## src/rtl/scan_seq_engine.sv

```systemverilog
// Multi-channel step sequencer: per-channel tables of {duration, word}
// played out on out_word, with repeat count, abort and dump pulses.
//
// Ports:
//   clk_sys, rst_n      : clock, synchronous active-low reset
//   ld_we/ld_ch/ld_addr : step table write {duration, word} on ld_data
//   cfg_we              : writes cfg_last/cfg_rep of channel ld_ch
//   ch_sel, start, abort: channel request, start and stop strobes
//   out_word            : current step word (IDLE_WORD when not running)
//   busy/act_ch/intr    : running flag, channel in use, !busy level
//   done                : one-cycle pulse at normal completion
//   dump_on/dump_off    : DUMP_PW-cycle pulses on rising word bits
//   wr_err              : one-cycle pulse on a dropped write
module scan_seq_engine #(
    parameter int              NCH       = 2,
    parameter int              DEPTH     = 16,
    parameter int              TW        = 20,
    parameter int              OW        = 8,
    parameter logic [OW-1:0]   IDLE_WORD = '0,
    parameter int              DON_BIT   = 6,
    parameter int              DOFF_BIT  = 7,
    parameter int              DUMP_PW   = 4,
    localparam int             AW        = $clog2(DEPTH),
    localparam int             CW        = (NCH > 1) ? $clog2(NCH) : 1
) (
    input  logic               clk_sys,
    input  logic               rst_n,
    input  logic               ld_we,
    input  logic [CW-1:0]      ld_ch,
    input  logic [AW-1:0]      ld_addr,
    input  logic [TW+OW-1:0]   ld_data,
    input  logic               cfg_we,
    input  logic [AW-1:0]      cfg_last,
    input  logic [7:0]         cfg_rep,
    input  logic [CW-1:0]      ch_sel,
    input  logic               start,
    input  logic               abort,
    output logic [OW-1:0]      out_word,
    output logic               busy,
    output logic [CW-1:0]      act_ch,
    output logic               done,
    output logic               intr,
    output logic               dump_on,
    output logic               dump_off,
    output logic               wr_err
);

    localparam int PCW = $clog2(DUMP_PW + 1);

    typedef enum logic [1:0] {
        S_IDLE,
        S_RUN,
        S_DONE
    } state_t;

    state_t state, state_nx;

    logic [TW-1:0]  dur_tab  [NCH][DEPTH];
    logic [OW-1:0]  word_tab [NCH][DEPTH];
    logic [AW-1:0]  last_tab [NCH];
    logic [7:0]     rep_tab  [NCH];

    logic [AW-1:0]  step;
    logic [TW-1:0]  rem;
    logic [7:0]     rep_cnt;

    logic           go;
    logic           step_end;
    logic           last_step;
    logic           finish;
    logic           wr_block;
    logic [CW-1:0]  rd_ch;
    logic [AW-1:0]  rd_idx;
    logic [TW-1:0]  rd_dur;
    logic [TW-1:0]  rd_len;
    logic [OW-1:0]  rd_word;

    logic           on_prev, off_prev;
    logic [PCW-1:0] on_cnt, off_cnt;

    assign busy  = (state == S_RUN);
    assign done  = (state == S_DONE);
    assign intr  = ~busy;

    assign go        = (state == S_IDLE) && start && !abort;
    assign step_end  = busy && (rem <= TW'(1));
    assign last_step = (step == last_tab[act_ch]);
    assign finish    = step_end && last_step && (rep_cnt == 8'd0);
    assign wr_block  = busy && (ld_ch == act_ch);

    // Table lookup for the step about to be entered: step 0 of the
    // requested channel on start, otherwise the successor (or wrap).
    assign rd_ch   = (state == S_IDLE) ? ch_sel : act_ch;
    assign rd_idx  = ((state == S_IDLE) || last_step) ? '0
                                                      : step + AW'(1);
    assign rd_dur  = dur_tab[rd_ch][rd_idx];
    assign rd_word = word_tab[rd_ch][rd_idx];
    assign rd_len  = (rd_dur == '0) ? TW'(1) : rd_dur;

    always_ff @(posedge clk_sys) begin
        if (!rst_n) state <= S_IDLE;
        else        state <= state_nx;
    end

    always_comb begin
        state_nx = state;
        unique case (state)
            S_IDLE: if (go) state_nx = S_RUN;
            S_RUN: begin
                if (abort)       state_nx = S_IDLE;
                else if (finish) state_nx = S_DONE;
            end
            S_DONE: state_nx = S_IDLE;
            default: state_nx = S_IDLE;
        endcase
    end

    always_ff @(posedge clk_sys) begin
        if (!rst_n) begin
            act_ch   <= '0;
            step     <= '0;
            rem      <= '0;
            rep_cnt  <= '0;
            out_word <= IDLE_WORD;
            wr_err   <= 1'b0;
        end else begin
            wr_err <= (ld_we || cfg_we) && wr_block;
            if (state == S_IDLE) act_ch <= ch_sel;
            if (go) begin
                step     <= '0;
                rem      <= rd_len;
                rep_cnt  <= rep_tab[ch_sel];
                out_word <= rd_word;
            end else if (busy) begin
                if (abort || finish) begin
                    out_word <= IDLE_WORD;
                end else if (step_end) begin
                    if (last_step) rep_cnt <= rep_cnt - 8'd1;
                    step     <= rd_idx;
                    rem      <= rd_len;
                    out_word <= rd_word;
                end else begin
                    rem <= rem - TW'(1);
                end
            end
        end
    end

    always_ff @(posedge clk_sys) begin
        if (!rst_n) begin
            for (int c = 0; c < NCH; c++) begin
                last_tab[c] <= '0;
                rep_tab[c]  <= '0;
                for (int a = 0; a < DEPTH; a++) begin
                    dur_tab[c][a]  <= '0;
                    word_tab[c][a] <= IDLE_WORD;
                end
            end
        end else begin
            if (ld_we && !wr_block) begin
                dur_tab[ld_ch][ld_addr]  <= ld_data[TW+OW-1:OW];
                word_tab[ld_ch][ld_addr] <= ld_data[OW-1:0];
            end
            if (cfg_we && !wr_block) begin
                last_tab[ld_ch] <= cfg_last;
                rep_tab[ld_ch]  <= cfg_rep;
            end
        end
    end

    // Dump pulses: a rising word bit (re)loads a DUMP_PW down-counter;
    // abort kills both pulses regardless of edges seen that cycle.
    always_ff @(posedge clk_sys) begin
        if (!rst_n) begin
            on_prev  <= IDLE_WORD[DON_BIT];
            off_prev <= IDLE_WORD[DOFF_BIT];
            on_cnt   <= '0;
            off_cnt  <= '0;
        end else begin
            on_prev  <= out_word[DON_BIT];
            off_prev <= out_word[DOFF_BIT];
            if (abort)
                on_cnt <= '0;
            else if (out_word[DON_BIT] && !on_prev)
                on_cnt <= PCW'(DUMP_PW);
            else if (on_cnt != '0)
                on_cnt <= on_cnt - PCW'(1);
            if (abort)
                off_cnt <= '0;
            else if (out_word[DOFF_BIT] && !off_prev)
                off_cnt <= PCW'(DUMP_PW);
            else if (off_cnt != '0)
                off_cnt <= off_cnt - PCW'(1);
        end
    end

    assign dump_on  = (on_cnt != '0);
    assign dump_off = (off_cnt != '0);

endmodule

```

## config.mk

```make
export PLATFORM = asap7
export DESIGN_NAME = scan_seq_engine
export DESIGN_NICKNAME = d
export VERILOG_FILES = /design/src/rtl/scan_seq_engine.sv
export SDC_FILE = /design/constraint.sdc
export NUM_CORES = 2
export LEC_CHECK = 0
export BUFFER_PORTS_ARGS = -buffer_cell BUFx2_ASAP7_75t_R
export CAP_MARGIN = 20
export CORE_ASPECT_RATIO = 1.2
export CORE_UTILIZATION = 55
export CORNER = BC
export CTS_BUF_LIST = BUFx16f_ASAP7_75t_R
export DETAILED_ROUTE_END_ITERATION = 16
export PLACE_DENSITY = 0.73
export SLEW_MARGIN = 20
export SYNTH_ARGS = -nofsm -noshare
export SYNTH_HDL_FRONTEND = slang
export SYNTH_SLANG_ARGS = --single-unit
```

## constraint.sdc

```tcl
# times in ps, capacitances in fF
create_clock -name clk_sys -period 689 [get_ports clk_sys]
set_input_delay 137.8 -clock clk_sys [delete_from_list [all_inputs] [get_ports clk_sys]]
set_output_delay 137.8 -clock clk_sys [all_outputs]
set_load 10 [all_outputs]
```

## asap7_excerpts/config.mk

```make
# From asap7/config.mk (excerpt)
# A value set with ?= is a default, which the design's own settings replace.
export DONT_USE_CELLS          = *x1p*_ASAP7* *xp*_ASAP7*
export DONT_USE_CELLS          += SDF* ICG*
export IO_PLACER_H             ?= M4
export IO_PLACER_V             ?= M5
export MIN_ROUTING_LAYER       ?= M2
export MIN_CLK_ROUTING_LAYER   ?= M4
export MAX_ROUTING_LAYER       ?= M7
```

## asap7_excerpts/tech.lef

```lef
# From asap7/lef/asap7_tech_1x_201209.lef (excerpt)
LAYER M2
  TYPE ROUTING ;
  DIRECTION HORIZONTAL ;
  WIDTH 0.018 ;
  PITCH 0.045 0.036 ;
END M2
LAYER M3
  TYPE ROUTING ;
  DIRECTION VERTICAL ;
  PITCH 0.036 ;
  WIDTH 0.018 ;
END M3
LAYER M4
  TYPE ROUTING ;
  DIRECTION HORIZONTAL ;
  PITCH 0.048 ;
  WIDTH 0.024 ;
END M4
LAYER M5
  TYPE ROUTING ;
  DIRECTION VERTICAL ;
  PITCH 0.048 ;
  WIDTH 0.024 ;
END M5
LAYER M6
  TYPE ROUTING ;
  DIRECTION HORIZONTAL ;
  PITCH 0.064 ;
  WIDTH 0.032 ;
END M6
LAYER M7
  TYPE ROUTING ;
  DIRECTION VERTICAL ;
  PITCH 0.064 ;
  WIDTH 0.032 ;
  TYPE ROUTING ;
  DIRECTION VERTICAL ;
END M7
# From asap7/lef/asap7sc7p5t_28_R_1x_220121a.lef (excerpt)
SITE asap7sc7p5t
  CLASS CORE ;
  SIZE 0.054 BY 0.270 ;
END asap7sc7p5t
```

## asap7_excerpts/setRC.tcl

```tcl
# From asap7/setRC.tcl (excerpt)
# Resistance in kohm and capacitance in fF, per um of wire. Final timing uses extracted values instead.
set_layer_rc -layer M2 -resistance 4.62311E-02 -capacitance 1.84542E-01
set_layer_rc -layer M3 -resistance 3.63251E-02 -capacitance 1.53955E-01
set_layer_rc -layer M4 -resistance 2.03083E-02 -capacitance 1.89434E-01
set_layer_rc -layer M5 -resistance 1.93005E-02 -capacitance 1.71593E-01
set_layer_rc -layer M6 -resistance 1.18619E-02 -capacitance 1.76146E-01
set_layer_rc -layer M7 -resistance 1.25311E-02 -capacitance 1.47030E-01
set_wire_rc -signal -resistance 3.23151E-02 -capacitance 1.73323E-01
set_wire_rc -clock -resistance 5.13971E-02 -capacitance 1.44549E-01
```

## asap7_excerpts/cells.lib

```liberty
/* Parts of the Liberty data used for synthesis and timing (excerpt, values as in the source). It
   holds, for a selection of cell families, the type with the most instances after synthesis. It
   also covers part of the worst setup path after synthesis. Delay tables are given for some arcs of
   that path, cut to the rows and columns near its slews and loads. Where several tables fit an
   arc's edges, the slowest sets its delay; tables that set no delay on this path are left out. The
   other tables are samples, cut to their first index points. All files have the units and
   conditions of the first. Everything else is left out. */
/* asap7/lib/NLDM/asap7sc7p5t_AO_RVT_FF_nldm_211120.lib.gz */
library (asap7sc7p5t_AO_RVT_FF_nldm_211120) {
  delay_model : table_lookup;
  capacitive_load_unit (1,ff);
  leakage_power_unit : "1pW";
  time_unit : "1ps";
  voltage_unit : "1V";
  nom_temperature : 0;
  nom_voltage : 0.77;
  operating_conditions (PVT_0P77V_0C) {
    process : 1;
    temperature : 0;
    voltage : 0.77;
  }
  lu_table_template (delay_template_7x7_x1) {
    variable_1 : input_net_transition;
    variable_2 : total_output_net_capacitance;
  }
  cell (AO21x1_ASAP7_75t_R) {
    area : 0.08748;
    leakage_power () {
      value : 82.0151;
    }
    pin (Y) {
      direction : output;
      function : "(A1 * A2) + (B)";
      max_capacitance : 46.08;
    }
    pin (A1) {
      direction : input;
      capacitance : 0.620008;
    }
    pin (A2) {
      direction : input;
      capacitance : 0.634173;
    }
    pin (B) {
      direction : input;
      capacitance : 0.634463;
    }
  }
  cell (AO32x1_ASAP7_75t_R) {
    area : 0.11664;
    pin (Y) {
      direction : output;
      function : "(A1 * A2 * A3) + (B1 * B2)";
      max_capacitance : 46.08;
      timing () {
        related_pin : "A3";
        timing_sense : positive_unate;
        timing_type : combinational;
        when : "(A1 * A2 * B1 * !B2)";
        cell_fall (delay_template_7x7_x1) {
          index_1 ("5, 10");
          index_2 ("0.72, 1.44");
          values ( \
            "21.8081, 24.2785", \
            "22.9858, 25.4616" \
          );
        }
      }
    }
    pin (A1) {
      direction : input;
      capacitance : 0.555933;
    }
    pin (A2) {
      direction : input;
      capacitance : 0.469737;
    }
    pin (A3) {
      direction : input;
      capacitance : 0.517448;
    }
    pin (B1) {
      direction : input;
      capacitance : 0.485909;
    }
    pin (B2) {
      direction : input;
      capacitance : 0.443089;
    }
  }
}
/* asap7/lib/NLDM/asap7sc7p5t_INVBUF_RVT_FF_nldm_220122.lib.gz */
library (asap7sc7p5t_INVBUF_RVT_FF_nldm_211120) {
  lu_table_template (delay_template_7x7_x1) {
    variable_1 : input_net_transition;
    variable_2 : total_output_net_capacitance;
  }
  cell (BUFx2_ASAP7_75t_R) {
    area : 0.0729;
    pin (Y) {
      direction : output;
      function : "A";
      max_capacitance : 92.16;
      timing () {
        related_pin : "A";
        timing_sense : positive_unate;
        timing_type : combinational;
        cell_rise (delay_template_7x7_x1) {
          index_1 ("5, 10");
          index_2 ("5.76, 11.52, 23.04");
          values ( \
            "19.2469, 27.0069, 42.2618", \
            "20.7855, 28.5441, 43.7948" \
          );
        }
        cell_fall (delay_template_7x7_x1) {
          index_1 ("5, 10, 20");
          index_2 ("2.88, 5.76, 11.52");
          values ( \
            "15.6055, 19.421, 26.363", \
            "17.2451, 21.0313, 27.9712", \
            "20.3794, 24.1683, 31.066" \
          );
        }
      }
    }
    pin (A) {
      direction : input;
      capacitance : 0.577042;
    }
  }
  cell (INVx1_ASAP7_75t_R) {
    area : 0.04374;
    leakage_power () {
      value : 32.6162;
    }
    pin (Y) {
      direction : output;
      function : "!A";
      max_capacitance : 46.08;
    }
    pin (A) {
      direction : input;
      capacitance : 0.683716;
    }
  }
}
/* asap7/lib/NLDM/asap7sc7p5t_OA_RVT_FF_nldm_211120.lib.gz */
library (asap7sc7p5t_OA_RVT_FF_nldm_211120) {
  lu_table_template (delay_template_7x7_x1) {
    variable_1 : input_net_transition;
    variable_2 : total_output_net_capacitance;
  }
  cell (OA31x2_ASAP7_75t_R) {
    area : 0.2187;
    pin (Y) {
      direction : output;
      function : "(A1 * B1) + (A2 * B1) + (A3 * B1)";
      max_capacitance : 92.16;
      timing () {
        related_pin : "A1";
        timing_sense : positive_unate;
        timing_type : combinational;
        cell_fall (delay_template_7x7_x1) {
          index_1 ("10, 20, 40");
          index_2 ("1.44, 2.88");
          values ( \
            "18.1706, 20.693", \
            "19.7821, 22.313", \
            "22.1453, 24.7553" \
          );
        }
      }
    }
    pin (A1) {
      direction : input;
      capacitance : 0.976859;
    }
    pin (A2) {
      direction : input;
      capacitance : 0.981166;
    }
    pin (A3) {
      direction : input;
      capacitance : 1.15869;
    }
    pin (B1) {
      direction : input;
      capacitance : 0.556164;
    }
  }
}
/* asap7/lib/NLDM/asap7sc7p5t_SIMPLE_RVT_FF_nldm_211120.lib.gz */
library (asap7sc7p5t_SIMPLE_RVT_FF_nldm_250407) {
  lu_table_template (delay_template_7x7) {
    variable_1 : input_net_transition;
    variable_2 : total_output_net_capacitance;
  }
  cell (AND3x1_ASAP7_75t_R) {
    area : 0.08748;
    cell_leakage_power : 64.4823;
    leakage_power () {
      value : 64.4823;
    }
    pin (Y) {
      direction : output;
      function : "(A * B * C)";
      max_capacitance : 46.08;
    }
    pin (A) {
      direction : input;
      capacitance : 0.653322;
    }
    pin (B) {
      direction : input;
      capacitance : 0.612447;
    }
    pin (C) {
      direction : input;
      capacitance : 0.645417;
    }
  }
  cell (NOR2x1_ASAP7_75t_R) {
    area : 0.08748;
    pin (Y) {
      direction : output;
      function : "(!A * !B)";
      max_capacitance : 46.08;
      timing () {
        related_pin : "A";
        timing_sense : negative_unate;
        timing_type : combinational;
        cell_fall (delay_template_7x7) {
          index_1 ("20, 40, 80");
          index_2 ("1.44, 2.88, 5.76");
          values ( \
            "13.0528, 16.8839, 23.7075", \
            "16.8677, 21.8466, 29.9675", \
            "21.9238, 28.4973, 39.1519" \
          );
        }
      }
    }
    pin (A) {
      direction : input;
      capacitance : 1.08944;
    }
    pin (B) {
      direction : input;
      capacitance : 1.10419;
    }
  }
  cell (OR5x1_ASAP7_75t_R) {
    area : 0.11664;
    pin (Y) {
      direction : output;
      function : "(A) + (B) + (C) + (D) + (E)";
      max_capacitance : 46.08;
      timing () {
        related_pin : "E";
        timing_sense : positive_unate;
        timing_type : combinational;
        cell_fall (delay_template_7x7) {
          index_1 ("5, 10, 20, 40");
          index_2 ("0.72, 1.44");
          values ( \
            "31.5083, 34.6834", \
            "32.3439, 35.5111", \
            "33.7983, 36.968", \
            "36.176, 39.3605" \
          );
        }
      }
    }
    pin (A) {
      direction : input;
      capacitance : 0.56734;
    }
    pin (B) {
      direction : input;
      capacitance : 0.522478;
    }
    pin (C) {
      direction : input;
      capacitance : 0.520474;
    }
    pin (D) {
      direction : input;
      capacitance : 0.52088;
    }
    pin (E) {
      direction : input;
      capacitance : 0.561649;
    }
  }
}
/* asap7/lib/NLDM/asap7sc7p5t_SEQ_RVT_FF_nldm_220123.lib */
library (asap7sc7p5t_SEQ_RVT_FF_nldm_220123) {
  power_lut_template (passive_power_template_7x1) {
    variable_1 : input_transition_time;
  }
  cell (DFFHQNx1_ASAP7_75t_R) {
    area : 0.2916;
    leakage_power () {
      value : 150.698;
    }
    pin (QN) {
      direction : output;
      function : "IQN";
      max_capacitance : 46.08;
    }
    pin (CLK) {
      direction : input;
      capacitance : 0.52201;
      internal_power () {
        when : "(!D * !QN)";
        fall_power (passive_power_template_7x1) {
          index_1 ("5, 10, 20");
          values ( \
            "0.729938, 0.724046, 0.718802" \
          );
        }
      }
    }
    pin (D) {
      direction : input;
      capacitance : 0.62135;
    }
    ff (IQN,IQNN) {
      clocked_on : "CLK";
      next_state : "!D";
    }
  }
}
```

Use of the excerpt's cells after synthesis
Cells by type: AO21x1 (number 1273, total area 111.362 um^2); DFFHQNx1 (number 973, total area 283.727 um^2); AND3x1 (number 700, total area 61.236 um^2); INVx1 (number 557, total area 24.363 um^2); BUFx2 (number 536, total area 39.074 um^2); NOR2x1 (number 440, total area 38.491 um^2); AO32x1 (number 14, total area 1.633 um^2); OA31x2 (number 5, total area 1.094 um^2); OR5x1 (number 2, total area 0.233 um^2); types not in the excerpt (35) (number 1198, total area 128.027 um^2); total (number 5698, total area 689.240 um^2).

Cell delays on the worst setup path before layout
No wires, ideal clock.

Path kind: input port to flip-flop. Input arrival: 137.8 ps.

Arc by arc: BUFx2 (pins A -> Y, transitions rise -> rise, input slew 0.0 ps, fanout 8, load capacitance 8.10 fF, cell delay 20.9 ps); NOR2x1 (pins A -> Y, transitions rise -> fall, input slew 26.8 ps, fanout 2, load capacitance 1.87 fF, cell delay 15.6 ps); AO21x1 (pins B -> Y, transitions fall -> fall, input slew 17.7 ps, fanout 1, load capacitance 0.58 fF, cell delay 17.3 ps); BUFx2 (pins A -> Y, transitions fall -> fall, input slew 6.9 ps, fanout 9, load capacitance 5.16 fF, cell delay 19.2 ps); BUFx2 (pins A -> Y, transitions fall -> fall, input slew 15.9 ps, fanout 10, load capacitance 6.19 fF, cell delay 23.4 ps); BUFx2 (pins A -> Y, transitions fall -> fall, input slew 18.4 ps, fanout 10, load capacitance 6.57 fF, cell delay 24.6 ps); OA31x2 (pins A1 -> Y, transitions fall -> fall, input slew 19.4 ps, fanout 1, load capacitance 1.00 fF, cell delay 18.9 ps); AO211x2 (pins A1 -> Y, transitions fall -> fall, input slew 8.6 ps, fanout 1, load capacitance 0.51 fF, cell delay 16.0 ps); AO32x1 (pins A3 -> Y, transitions fall -> fall, input slew 5.6 ps, fanout 2, load capacitance 1.26 fF, cell delay 23.8 ps); OR4x1 (pins D -> Y, transitions fall -> fall, input slew 11.4 ps, fanout 1, load capacitance 0.56 fF, cell delay 25.9 ps); OR5x1 (pins E -> Y, transitions fall -> fall, input slew 9.1 ps, fanout 1, load capacitance 0.56 fF, cell delay 31.5 ps); OR5x1 (pins E -> Y, transitions fall -> fall, input slew 10.5 ps, fanout 1, load capacitance 1.00 fF, cell delay 33.6 ps); AOI211x1 (pins A2 -> Y, transitions fall -> rise, input slew 12.9 ps, fanout 1, load capacitance 0.62 fF, cell delay 10.4 ps).

Arrival: 418.9 ps. Data required time: 676.7 ps. Setup slack: 257.8 ps.

==> summary.txt <==
Setup path
  • Setup crit start kind: register
  • Crit path required time: 742 ps
  • Crit end category: register
  • Crit Path Category: register to register
  • Critical Path AT: 596 ps
  • Crit Path Max Fanout: 103

Timing
  • Slew headroom: -0.03458
  • Setup ws final: 145.2 ps
  • Max frequency: 1839 MHz
  • Final Cycle Share: 0.7893
  • Skew final: 9.075 ps
  • Setup violations, final: 0
  • Slew of the pin with the lowest slew margin: 331.1 ps
  • Max-slew violations: 33
  • Final Hold Vio Count: 0
  • Setup TNS Final: 0 ps
  • Hold_ws: 45.13 ps
  • RSZ-0062 raised after global routing: false
  • Crit path time final: 543.8 ps

Yosys
  • Post-synthesis adder-cell area fraction: 0
  • Cell taking the most area after synthesis: DFFHQNx1
  • Simple-gate share of the synthesized area: 0.2225
  • Main combinational cell family by area after synthesis: compound AO/OA/AOI/OAI gates
  • Synthesized netlist cell count: 5,698
  • #FFs+latches synth: 973
  • Sequential area share after synthesis: 0.4117
  • XOR/XNOR Fraction of Synth Area: 0.004442
  • Yosys warnings: 1
  • Yosys top cell area share: 0.4117
  • Most common flop cell mapped by yosys: DFFHQNx1
  • Ys async rst share: 0
  • Compound-Gate Fraction of Synth Area: 0.2664
  • Most common cell in the synthesized netlist: AO21x1
  • Avg Inst Size Synth: 0.1210 µm²
  • Synthesized Nets: 5,750
  • Synth cell count leaders: 1,273 x AO21x1, 973 x DFFHQNx1, 700 x AND3x1, 557 x INVx1, 536 x BUFx2
  • Post-synthesis cell area: 689.2 µm²
  • Top cells by area, synth: DFFHQNx1 41%, AO21x1 16%, AND3x1 8.9%, BUFx2 5.7%, NOR2x1 5.6%
  • Distinct cells, synth: 44

Pwr
  • Clock power frac: 0.314
  • Pleak: 0.4665 µW
  • Switching portion of total power: 0.2842
  • Register share of total power: 0.506
  • Worst ir drop on vdd: 4.678 mV
  • Switching power: 1307 µW
  • Power Internal: 3291 µW
  • Comb power frac: 0.181
  • Pwr Density: 6651 nW/µm²

Clock network
  • Clock transition at path regs: 15 ps
  • Cts repair resizes: 0
  • Clock Tree Buf Depth: 3
  • CTS H-tree depth: 2
  • CTS Hold Bufs: 0
  • CTS tree: built
  • Insertion delay to the later sink of the worst-skew pair: 73 ps
  • Clk sinks: 973
  • Post-CTS Setup Inserts: 0
  • Root buffer selected by CTS: BUFx16f
  • Num CTS Buffers: 48

Die
  • Initial Utilization: 0.5537
  • Height of the chip: 40.78 µm
  • Io pins: 67
  • Core box area: 1245 µm²
  • Row count: 143
  • Die area: 1399 µm²
  • Die width: 34.32 µm

Detailed routing
  • Detailed-route DRC error count: 0
  • DRT Pass-1 Iters: 4
  • Via count: 51,738
  • DR iter-0 viols: 1,795
  • WL final: 18,820 µm
  • Antenna Violating Nets Remaining: 0
  • DR vias/cell: 9.014
  • Wire per inst: 3.279 µm

Place
  • Cell Area, Placed: 672.8 µm²
  • IO buf count: 66
  • Pre-CTS setup slack: 170.1 ps
  • GPL Wtd Cong: 0.5843
  • DPL Wire Length: 10,490 µm

Hold path
  • Min-Delay Path Class: register to register

Outcome
  • Run status: complete, but fails checks
  • Failing checks: max-slew violations

Finish
  • Share of cells above drive strength 1: 0.1657
  • Ant diodes: 0
  • Synth-to-Final Area Change: 0.3067%
  • Final net count: 5,396
  • Filler cells: 6,543
  • Final instance area: 691.4 µm²
  • Seq. cell area: 283.7 µm²
  • Multi-input logic area: 340.2 µm²

GRT
  • Number of global-route vias before repair: 43,846
  • First-pass GRT wire length: 26,970 µm
  • GRT Residual Overflow: 0
  • Total Routing Usage GR: 0.1549
  • Largest net degree at the start of global routing: 126

Run
  • Max-cap violations: 0
==> cell type report <==
class / count / area share
clock buffers: 49 / 0.02273
clock inverters: 39 / 0.003501
inverters: 557 / 0.03524
multi-input cells: 3612 / 0.4920
flip-flops and latches: 973 / 0.4104
well taps: 358 / 0.01510
repair buffers: 152 / 0.02103
==> layer usage <==
layer	vias to the layer above	track usage	wire length (µm)
M7	-	0	0
M6	0	0	5
M5	6	0.02173	391
M4	337	0.03341	2650
M3	4574	0.3293	9352
M2	28231	0.3660	6424
M1	18590	-	-
==> power by group through the flow <==
stage               Combinational (µW)  Clock [µW]  Sequential, µW
floorplan                          732           0            2390
global placement                   808           0            2400
detailed placement                 811           0            2400
CTS                                813        1430            2330
global route                       850        1490            2330
finish                             831        1440            2330
==> sequential cells by signal, summed over array words and instances, names as in the netlist, named ones only <==
register / cells
act_ch: 1
rem: 20
rep_cnt: 8
state: 2
rep_tab: 16
word_tab: 256
out_word: 8
on_cnt: 3
wr_err: 1
off_prev: 1
step: 4
on_prev: 1
off_cnt: 3
dur_tab: 640
last_tab: 8
==> through the flow <==
stage	util	total power [µW]	cells
final	0.5554	4599	5740
after global routing	0.5554	4668	5740
after CTS	0.5551	4577	5738
after detailed placement	0.5405	3208	5650
after global placement	0.5403	3204	5649
after floorplan	-	3121	5698
==> worst paths after layout <==
path | from | end | slack [ps] | depth (start not counted)
max | state[0]$_SDFFE_PN0P_ | rem[0]$_SDFFE_PN0P_ | 145 | 11
min | off_prev$_SDFF_PN0_ | off_cnt[2]$_SDFFE_PP0P_ | 45 | 2
min reg2reg | off_prev$_SDFF_PN0_ | off_cnt[2]$_SDFFE_PP0P_ | 45 | 2
max reg2reg | state[0]$_SDFFE_PN0P_ | rem[0]$_SDFFE_PN0P_ | 145 | 11
==> cell families after synthesis <==
| group | after synthesis |
|---|---|
| xor gates and xnor gates | 19 |
| AOI/OAI and AO/OA | 1855 |
| DFF | 973 |
| buffers and inverters | 1113 |
| and+or+nand+nor | 1738 |
==> worst max-delay path, cell delays in order, from the launching register on <==
cell and delay (ps):
DFFHQNx1 52, NAND2x1 39, AND2x6 40, BUFx6f 36, AND2x4 68, OA211x2 47
OR4x1 26, AND3x1 14, AO22x1 21, OR4x1 27, OR5x1 30, AOI211x1 11
==> cell usage in the layout (no fill, tap or decap), types with 5 or more instances in the layout <==
| cell type | Yosys | routed |
|---|---|---|
| INVx2 | 0 | 25 |
| BUFx2 | 536 | 65 |
| OR4x1 | 18 | 17 |
| AOI211x1 | 22 | 22 |
| OA22x2 | 5 | 5 |
| AO32x1 | 14 | 14 |
| INVx1 | 557 | 564 |
| OA31x2 | 5 | 5 |
| BUFx16f | 0 | 49 |
| AND3x1 | 700 | 700 |
| XNOR2x2 | 12 | 12 |
| XOR2x2 | 6 | 6 |
| BUFx3 | 14 | 54 |
| AO33x2 | 6 | 6 |
| OA211x2 | 211 | 211 |
| NOR2x1 | 440 | 440 |
| OR2x2 | 38 | 38 |
| OR3x1 | 125 | 125 |
| BUFx6f | 4 | 29 |
| NAND2x1 | 134 | 134 |
| AOI21x1 | 52 | 52 |
| INVx3 | 0 | 5 |
| OAI22x1 | 10 | 10 |
| OAI21x1 | 34 | 34 |
| AND2x2 | 238 | 237 |
| DFFHQNx1 | 973 | 973 |
| OA21x2 | 122 | 122 |
| AO21x1 | 1273 | 1272 |
| AO221x1 | 73 | 73 |
| AOI22x1 | 10 | 10 |
| AND4x1 | 32 | 32 |
Note: power is estimated with default switching activity, not from simulation.
